**src/rtl/micron_psram_ctrl_pkg.sv**
```systemverilog
// rtl/micron_psram_ctrl_pkg.sv - shared constants and state encoding for the PSRAM controller
package micron_pkg;

  localparam logic [15:0] CMD_READ  = 16'hFFFA;
  localparam logic [15:0] CMD_WRITE = 16'hFFFB;
  localparam int unsigned LATENCY   = 4;

  typedef enum logic [1:0] {
    IDLE,
    ADDR,
    LAT,
    DATA
  } state_t;

endpackage

```
**src/rtl/micron_psram_ctrl_if.sv**
```systemverilog
// rtl/micron_psram_ctrl_if.sv - system bus and memory pin bundle of the PSRAM controller
interface micron_psram_ctrl_if;

  logic [15:0] baddr;
  logic [1:0]  bburst;
  logic        mwait;
  logic        bwait;
  logic [15:0] maddr;
  logic        mclk;
  logic        mce_L;
  logic        madv_L;
  logic        mwe_L;
  logic        moe_L;
  logic        mub_L;
  logic        mlb_L;
  logic        mcre;

  modport master (
    output baddr, bburst, mwait,
    input  bwait, maddr, mclk, mce_L, madv_L, mwe_L, moe_L, mub_L, mlb_L, mcre
  );

  modport slave (
    input  baddr, bburst, mwait,
    output bwait, maddr, mclk, mce_L, madv_L, mwe_L, moe_L, mub_L, mlb_L, mcre
  );

endinterface

```
**src/rtl/micron_psram_ctrl_count_reg.sv**
```systemverilog
// rtl/micron_psram_ctrl_count_reg.sv - 8-bit up-counter shared by the latency and beat counts
module count_reg (
  input  logic       clk,
  input  logic       rst,
  input  logic       en,
  input  logic       load,
  output logic [7:0] count
);

  // load restarts the count from zero for the next phase
  always_ff @(posedge clk) begin
    if (rst || load) begin
      count <= 8'd0;
    end else if (en) begin
      count <= count + 8'd1;
    end
  end

endmodule

```
**src/rtl/micron_psram_ctrl.sv**
```systemverilog
// rtl/micron_psram_ctrl.sv - command decode, address, latency and burst pacing FSM
module micron_psram_ctrl #(
  parameter int unsigned LATENCY   = micron_pkg::LATENCY,
  parameter logic [15:0] CMD_READ  = micron_pkg::CMD_READ,
  parameter logic [15:0] CMD_WRITE = micron_pkg::CMD_WRITE
) (
  input  logic                 clk50MHz,
  input  logic                 rst,
  micron_psram_ctrl_if.slave   bus
);
  import micron_pkg::*;

  localparam logic [7:0] LAT_LAST = 8'(LATENCY - 1);

  state_t     state_q, state_d;
  logic       write_q, write_d;
  logic [1:0] burst_q, burst_d;
  logic       cnt_en, cnt_load;
  logic [7:0] count;

  logic        bwait_d, mce_d, madv_d, mwe_d, moe_d, ben_d;
  logic [15:0] maddr_d;

  count_reg u_count (
    .clk   (clk50MHz),
    .rst   (rst),
    .en    (cnt_en),
    .load  (cnt_load),
    .count (count)
  );

  always_ff @(posedge clk50MHz) begin
    if (rst) begin
      state_q <= IDLE;
      write_q <= 1'b0;
      burst_q <= 2'd0;
    end else begin
      state_q <= state_d;
      write_q <= write_d;
      burst_q <= burst_d;
    end
  end

  always_comb begin
    state_d  = state_q;
    write_d  = write_q;
    burst_d  = burst_q;
    cnt_en   = 1'b0;
    cnt_load = 1'b0;
    bwait_d  = 1'b0;
    maddr_d  = 16'h0000;
    mce_d    = 1'b1;
    madv_d   = 1'b1;
    mwe_d    = 1'b1;
    moe_d    = 1'b1;
    ben_d    = 1'b1;
    case (state_q)
      IDLE: begin
        if (bus.baddr == CMD_READ || bus.baddr == CMD_WRITE) begin
          write_d = (bus.baddr == CMD_WRITE);
          burst_d = bus.bburst;
          state_d = ADDR;
        end
      end
      ADDR: begin
        maddr_d  = bus.baddr;
        mce_d    = 1'b0;
        madv_d   = 1'b0;
        ben_d    = 1'b0;
        mwe_d    = ~write_q;
        bwait_d  = 1'b1;
        cnt_load = 1'b1;
        state_d  = LAT;
      end
      LAT: begin
        mce_d   = 1'b0;
        ben_d   = 1'b0;
        moe_d   = write_q;
        bwait_d = 1'b1;
        if (count == LAT_LAST) begin
          cnt_load = 1'b1;
          state_d  = DATA;
        end else begin
          cnt_en = 1'b1;
        end
      end
      DATA: begin
        mce_d   = 1'b0;
        ben_d   = 1'b0;
        moe_d   = write_q;
        bwait_d = bus.mwait;
        // a stalled beat neither counts nor ends the burst
        if (!bus.mwait) begin
          if (count == {6'd0, burst_q}) begin
            cnt_load = 1'b1;
            state_d  = IDLE;
          end else begin
            cnt_en = 1'b1;
          end
        end
      end
      default: state_d = IDLE;
    endcase
  end

  assign bus.bwait  = bwait_d;
  assign bus.maddr  = maddr_d;
  assign bus.mclk   = ~clk50MHz;
  assign bus.mce_L  = mce_d;
  assign bus.madv_L = madv_d;
  assign bus.mwe_L  = mwe_d;
  assign bus.moe_L  = moe_d;
  assign bus.mub_L  = ben_d;
  assign bus.mlb_L  = ben_d;
  assign bus.mcre   = 1'b0;

endmodule

```
**src/flat_wrapper.sv**
```systemverilog
// flat-port wrapper written by rule: the top's interface ports become plain ports
module micron_psram_ctrl_flat import micron_pkg::*;
#(
  parameter int unsigned LATENCY   = micron_pkg::LATENCY,
  parameter logic [15:0] CMD_READ  = micron_pkg::CMD_READ,
  parameter logic [15:0] CMD_WRITE = micron_pkg::CMD_WRITE
)
  (clk50MHz, rst, bus_baddr, bus_bburst, bus_mwait, bus_bwait, bus_maddr, bus_mclk, bus_mce_L, bus_madv_L, bus_mwe_L, bus_moe_L, bus_mub_L, bus_mlb_L, bus_mcre);
  micron_psram_ctrl_if bus_i ();
  input  logic clk50MHz;
  input  logic rst;
  input wire logic [$bits(bus_i.baddr)-1:0] bus_baddr;
  input wire logic [$bits(bus_i.bburst)-1:0] bus_bburst;
  input wire logic [$bits(bus_i.mwait)-1:0] bus_mwait;
  output wire logic [$bits(bus_i.bwait)-1:0] bus_bwait;
  output wire logic [$bits(bus_i.maddr)-1:0] bus_maddr;
  output wire logic [$bits(bus_i.mclk)-1:0] bus_mclk;
  output wire logic [$bits(bus_i.mce_L)-1:0] bus_mce_L;
  output wire logic [$bits(bus_i.madv_L)-1:0] bus_madv_L;
  output wire logic [$bits(bus_i.mwe_L)-1:0] bus_mwe_L;
  output wire logic [$bits(bus_i.moe_L)-1:0] bus_moe_L;
  output wire logic [$bits(bus_i.mub_L)-1:0] bus_mub_L;
  output wire logic [$bits(bus_i.mlb_L)-1:0] bus_mlb_L;
  output wire logic [$bits(bus_i.mcre)-1:0] bus_mcre;
  assign bus_i.baddr = bus_baddr;
  assign bus_i.bburst = bus_bburst;
  assign bus_i.mwait = bus_mwait;
  assign bus_bwait = bus_i.bwait;
  assign bus_maddr = bus_i.maddr;
  assign bus_mclk = bus_i.mclk;
  assign bus_mce_L = bus_i.mce_L;
  assign bus_madv_L = bus_i.madv_L;
  assign bus_mwe_L = bus_i.mwe_L;
  assign bus_moe_L = bus_i.moe_L;
  assign bus_mub_L = bus_i.mub_L;
  assign bus_mlb_L = bus_i.mlb_L;
  assign bus_mcre = bus_i.mcre;
  micron_psram_ctrl #(.LATENCY(LATENCY), .CMD_READ(CMD_READ), .CMD_WRITE(CMD_WRITE)) u_core (.clk50MHz(clk50MHz), .rst(rst), .bus(bus_i));
endmodule
```
**config.mk**
```make
export PLATFORM = ihp-sg13g2
export DESIGN_NAME = micron_psram_ctrl_flat
export DESIGN_NICKNAME = d
export VERILOG_FILES = /design/src/rtl/micron_psram_ctrl_pkg.sv /design/src/rtl/micron_psram_ctrl_if.sv /design/src/rtl/micron_psram_ctrl_count_reg.sv /design/src/rtl/micron_psram_ctrl.sv /design/src/flat_wrapper.sv
export SDC_FILE = /design/constraint.sdc
export NUM_CORES = 1
export LEC_CHECK = 0
export BUFFER_PORTS_ARGS = -buffer_cell sg13g2_buf_1
export CORE_MARGIN = 18
export CORE_UTILIZATION = 39
export DETAILED_ROUTE_END_ITERATION = 12
export PLACE_DENSITY = 0.71
export SYNTH_ARGS = -nofsm -noshare
export SYNTH_HDL_FRONTEND = slang
export SYNTH_SLANG_ARGS = --single-unit
```
**constraint.sdc**
```tcl
create_clock -name clk50MHz -period 1.2 [get_ports clk50MHz]
set_input_delay 0.24 -clock clk50MHz [delete_from_list [all_inputs] [get_ports clk50MHz]]
set_output_delay 0.24 -clock clk50MHz [all_outputs]
set_load 0.05 [all_outputs]
```
# Word level (Yosys, flattened, before mapping)

Index checks and enable logic that the tools add are counted.

Register bits after elaboration: 13
Word-level logic and storage cells: 45
Output and inout port bits: 25

Multiplexer cells: 19
Eq/ne operators: 11
Add/subtract/negate cells: 1
Reductions and logical operators: 8
Bitwise logic cells: 2

Operator list:

| kind                                                                  | number |
|---|---|
| 16-bit equality test, second input constant                           | 2 |
| 16-bit 2-to-1 mux                                                     | 1 |
| 1-bit 2-to-1 mux                                                      | 10 |
| 8-bit by 1-bit adder with 8-bit output, second input constant         | 1 |
| 8-bit by 2-bit equality test with 1-bit output                        | 1 |
| 8-bit by 2-bit equality test with 1-bit output, second input constant | 1 |
| 2-bit 2-to-1 mux                                                      | 4 |
| 2-bit one-hot mux with 4 select lines                                 | 1 |
| 2-bit by 1-bit != test with 1-bit output, second input constant       | 3 |
| 2-bit equality test, second input constant                            | 2 |
| 1-bit one-hot mux with 2 select lines                                 | 2 |
| 4-bit AND reduction                                                   | 1 |
| 2-bit OR reduction                                                    | 2 |
| 1-bit one-hot mux with 3 select lines                                 | 1 |
| 3-bit OR reduction                                                    | 1 |
| 2-bit by 1-bit equality test with 1-bit output, second input constant | 1 |
| 2-bit zero test                                                       | 1 |
| 1-bit logical OR                                                      | 2 |
| 2-bit != test, second input constant                                  | 1 |
| 1-bit inverter                                                        | 2 |
| 2-bit AND reduction                                                   | 1 |

# Longest topological paths before layout

Gate-level depths: netlist of the first run.

Depth in word-level cells: 5
Gate-level depth with buffers: 6
Depth with buffers taken out: 6

# By module

From an unflattened synthesis of the first run, not the netlist that was laid out.

Cell total of the unflattened synthesis: 110
Area total of the unflattened synthesis: 1600.3 um^2

Modules (own cells, without submodules):

| module            | cells each | seq. area each (um^2) | times used | area an instance (um^2) |
|---|---|---|---|---|
| micron_psram_ctrl | 71         | 244.9                 | 1          | 899.9 |
| count_reg         | 39         | 391.9                 | 1          | 700.4 |

==> impl_metrics.yaml, run 1 <==
power:
  p_seq_share_pct: 65.5
  p_switching_mw: 0.195
  power_frac_clock_pct: 29.6
  p_total_mw: 0.883
  comb_power_share_pct: 4.9
  p_int_mw: 0.687
  powerDensity_mw_per_mm2: 336
  p_leak_nw: 128
  switching_share_pct: 22.1
  ir_drop_v: 0.00240
yosys:
  synthFlopType: "dfrbpq_1"
  synth_cells: 131
  post_synth.cell_area_avg_sq_um: 13.9
  syn_area_sq_mm: 0.00181
  ys_warn_count: 1
  synth_top_cell_by_area: "dfrbpq_1"
  ys_ff_latch: 13
  synth_commonest_cells: "24 x and2_1, 13 x dfrbpq_1, 9 x inv_1"
  yosysSeqAreaShare_pct: 35.1
  ys_types: 29
  yosysTopAreaCellShare_pct: 35.1
  synthTopCellsByArea: "dfrbpq_1 35%, and2_1 12%, a221oi_1 6.4%"
  synth.most_common_cell: "and2_1"
sta:
  final_max_slew_viol_count: 0
  skew_ns: 0.000455
  setup-violations-final: 0
  drv_fanout: 0
  rsz0062_at_grt: "true"
  maxSlewHeadroom_pct: 90.1
  worst_slack_ns: 0.0208
  worst_pin_slew_ns: 0.248
  hold_violations: 0
global_route:
  overflow: 0
  antenna_found_initial: 0
  grt_pass1_vias: 1081
  grt_max_degree: 9
  grt.total_usage_pct: 5.92
  grt_pass1_wl_um: 7060
clock_network:
  cts_hold_buf: 0
  clock_path_buffers: 2
  clk_latency_ns: 0.18
  root_buffer: "buf_2"
  cts_tree: "done"
  cts_max_level: 1
  path_clk_slew_ns: 0.08
  cts_made_buffers: 3
routing:
  wirelength_um: 4730
  detail_route.first_pass.iterations: 4
  routedWlPerCell_um: 23.8
  drt_iter0_drc: 124
  drtAntennaViolNets: 0
  vias: 1179
  viasPerCell: 5.92
  drc: 0
cells_and_area:
  drive_gt1_share_pct: 20.1
  num-fill-cells: 233
  largest_reg_flops: 8
  syn_to_final_growth_pct: 44.6
  regArea_sq_um: 646
  fin_nets: 221
  multi_input_area_sq_mm: 0.00106
  antenna_cells: 0
hold_path:
  min_path_type: "input pin to flip-flop"
setup_path:
  required_ns: 0.96
  path_class: "clock port to output port"
  cp_max_fo: 8
  worstSetupStartpointType: "clock port"
  end_kind: "output port"
  crit_arrival_ns: 0.94
placement:
  portBuffers: 44
  preCtsSetupSlack_ns: 0.0405
  dpl.hpwl_um: 3850
  place.gp.congestion: 0.439
die:
  dieArea_sq_mm: 0.0109
  coreArea_sq_mm: 0.00435
  start_util_pct: 41.7
  die-width_um: 104
  tapCellCount: 0
  rows: 17
  num_io_pins: 46
  die_h_um: 104
run:
  cap_violations: 0
run_status:
  status: "finished, final reports clean"
## area by class of cell
cell class | count | area share, %
repair buffers | 58 | 27.0
clock buffers | 5 | 1.87
multi-input cells | 99 | 40.5
tie cells | 14 | 3.87
inverters | 9 | 2.01
flip-flops and latches | 13 | 24.6
clock inverters | 1 | 0.207
## final timing paths
path	to	depth (start not counted)	slack (ns)	from
setup / recovery	bus_mclk	4	0.02	clk50MHz
hold / removal	u_core.burst_q[0]	3	0.23	bus_bburst[0]
setup reg to reg	u_core.u_count.count[2]	4	0.03	u_core.u_count.count[5]
hold reg to reg	u_core.burst_q[1]	2	0.34	u_core.burst_q[1]
## cells by family (layout without fill, tap and decap cells)
family / count (synthesis) / count (layout) / share of synthesized area (%)
DFF: 13 / 13 / 35.1
muxes: 3 / 3 / 3.00
and+or+nand+nor: 71 / 71 / 37.5
buffers and inverters: 17 / 73 / 6.10
xor gates and xnor gates: 7 / 7 / 5.60
AOI/OAI and AO/OA: 18 / 18 / 11.9
other: 2 / 14 / 0.800
## what timing repair did
action / CTS / global route
pin swaps: 1 / 8
gates cloned: 0 / 0
setup buffers: 2 / 4
gates resized for setup: 6 / 14
endpoints found under the setup margin: 18 / 27
## worst max-delay path, cell delays in order
cell	delay [ns]
buf_2	0.07
buf_2	0.11
inv_1	0.04
buf_4	0.12
## layout by cell type, fill, tap and decap left out, types with 4 or more instances in the layout
cell      Yosys  routed
buf_1         5      35
and2_1       24      23
buf_8         0      16
tiehi         1      13
buf_2         2       9
nand2_1       8       8
inv_1         9       8
a221oi_1      8       8
dfrbpq_1     13       8
nand3_1       7       7
and4_1        5       5
nor3_1        5       5
dfrbpq_2      0       5
nor2_1        6       4
xnor2_1       4       4
nor2b_1       4       4
nand4_1       4       4
## power groups by stage
stage	clock (mW)	sequential [mW]	combinational, mW
final	0.261	0.578	0.0435
after global routing	0.295	0.575	0.0485
after CTS	0.267	0.577	0.0419
after detailed placement	0.0756	0.592	0.0415
after global placement	0.0756	0.592	0.0398
after floorplan	0.0633	0.592	0.0172
## metal layers
metal	part of all wire, %	up-vias	routed length (um)	track usage [%]
Metal4	5.9	0	278	0.0453
Metal1	-	594	-	-
Metal5	0	-	0	0
Metal3	34	56	1620	7.00
Metal2	60	529	2830	18.2
## through the flow
stage          utilization [%]  cells  TNS [ns]  hold WS, ns  cell area, sq um
3_5_place_dp              56.9    190         0        0.315              2470
4_1_cts                   58.4    196         0        0.231              2540
2_1_floorplan                -    143         0        0.282              1910
5_1_grt                   60.3    199    -0.244        0.222              2620
3_3_place_gp              56.9    190         0        0.310              2470
6_report                  60.3    199         0        0.231              2620
No activity file was read; power rests on OpenSTA's default activity.
==> run 2, diff against run 1 <==
==> constraint.sdc (replaced) <==
create_clock -name clk50MHz -period 1.25 [get_ports clk50MHz]
set_input_delay 0.25 -clock clk50MHz [delete_from_list [all_inputs] [get_ports clk50MHz]]
set_output_delay 0.25 -clock clk50MHz [all_outputs]
set_load 0.005 [all_outputs]
==> impl_metrics.yaml, run 2 (synthesized netlist as in run 1, its figures left out) <==
cells_and_area:
  utilization_pct: 53.9
  final_cell_mix: "57 x buf_1, 24 x and2_1, 13 x tiehi, 12 x dfrbpq_1"
  fin_area_sq_mm: 0.00234
  drive_gt1_share_pct: 6.00
  syn_to_final_growth_pct: 29.1
  fin_cells: 200
  final_common_cell: "buf_1"
  antenna_cells: 0
  fin_nets: 222
  largest_reg_flops: 8
hold_path:
  hold_path_depth: 3
  hold_end: "u_core.burst_q[0]"
  min_path_type: "input pin to flip-flop"
  worstHoldStart: "bus_bburst[0]"
power:
  p_leak_nw: 135
  powerDensity_mw_per_mm2: 326
  p_total_mw: 0.764
  ir_drop_v: 0.00278
routing:
  vias: 1139
  drt-metal2-wl_um: 2790
  wirelength_um: 4450
  drtAntennaViolNets: 0
  routedWlPerCell_um: 22.2
  dr.max_layer_used: "Metal4"
  drc: 0
  wl_metal4_um: 316
  detail_route.first_pass.iterations: 4
  viasPerCell: 5.70
  drt_iter0_drc: 132
  wl_metal3_um: 1350
sta:
  hold_ws_ns: 0.235
  period_minus_slack_ns: 1.18
  maxSlewHeadroom_pct: 91.2
  setup-violations-final: 0
  drv_fanout: 0
  final_max_slew_viol_count: 0
  skew_ns: 0.00367
  hold_violations: 0
  max_freq_mhz: 846
  fin_crit_sh_pct: 94.5
  fin_tns_setup_ns: 0
  worst_pin_slew_ns: 0.220
  worst_slack_ns: 0.0684
setup_path:
  cp_max_fo: 6
  startpoint: "u_core.state_q[0]"
  end_kind: "flip-flop"
  r2r_setup_slack_ns: 0.07
  crit_arrival_ns: 1.26
  reg2reg_to: "u_core.u_count.count[7]"
  reg2reg_depth: 7
  path_class: "flip-flop to flip-flop"
  worstSetupStartpointType: "flip-flop"
  required_ns: 1.32
  r2r_start: "u_core.state_q[0]"
die:
  die-width_um: 104
  start_util_pct: 41.7
  dieArea_sq_mm: 0.0109
  num_io_pins: 46
  die_h_um: 104
  tapCellCount: 0
  coreArea_sq_mm: 0.00435
  rows: 17
clock_network:
  clock_path_buffers: 2
  cts_tree: "done"
  cts_hold_buf: 0
  cts_made_buffers: 3
  cts_max_level: 1
  root_buffer: "buf_2"
  clk_latency_ns: 0.18
  path_clk_slew_ns: 0.08
placement:
  placed_area_sq_mm: 0.00222
  dpl.hpwl_um: 3560
  placed_cells: 187
  preCtsSetupSlack_ns: 0.128
  place.gp.congestion: 0.445
  portBuffers: 44
run_status:
  status: "finished, final reports clean"
global_route:
  grt.total_usage_pct: 5.85
  antenna_found_initial: 0
  grt_max_degree: 9
  overflow: 0
  grt_pass1_wl_um: 6940
  grt_pass1_vias: 1075
run:
  cap_violations: 0
-- run 2: changes by cell type in the layout (fill, tap and decap cells not counted) --
cell / before / now
dfrbpq_2: 5 / 1
nor2_1: 4 / 6
buf_8: 16 / 1
and2_2: 1 / 0
buf_4: 3 / 0
nor2_2: 3 / 1
buf_1: 35 / 57
buf_2: 9 / 6
and2_1: 23 / 24
dfrbpq_1: 8 / 12
-- run 2: area by class of cell --
type,instances,area (sq um)
timing repair buffer,59,450
inverter,9,52.6
tie,14,102
fill,251,2010
sequential,13,639
clock buffer,5,41.7
clock inverter,1,5.44
multi-input combinational,99,1050
-- run 2: critical path, stage by stage, from the launching register on --
cell and delay, ns:
dfrbpq_2 0.23, buf_1 0.09, buf_1 0.09, nor2b_1 0.13, and3_1 0.21, a221oi_1 0.11
buf_1 0.13, and2_1 0.09
-- run 2: worst max path at each step --
stage	to	cells past startpoint
floorplan	u_core.u_count.count[0]	4
global placement	bus_maddr[11]	5
detailed placement	bus_maddr[10]	5
CTS	bus_maddr[10]	5
global route	u_core.u_count.count[7]	7
finish	u_core.u_count.count[7]	7
-- run 2: what timing repair did --
action | 4_1_cts | 5_1_grt
resized for setup | 2 | 5
setup buffers | 2 | 7
setup endpoints to repair | 13 | 20
pin swaps | 1 | 6
-- run 2: report_power, final --
| part | switching [mW] | total [mW] | internal [mW] |
|---|---|---|---|
| logic | 0.0229 | 0.0376 | 0.0147 |
| registers | 0.00000434 | 0.555 | 0.555 |
| clock network | 0.103 | 0.172 | 0.0690 |
| total | 0.126 | 0.764 | 0.638 |
-- run 2: routing by layer --
layer | vias up | track usage (%)
Metal1 | 592 | -
Metal2 | 493 | 18.5
Metal3 | 54 | 6.33
Metal4 | 0 | 0.317
Metal5 | - | 0
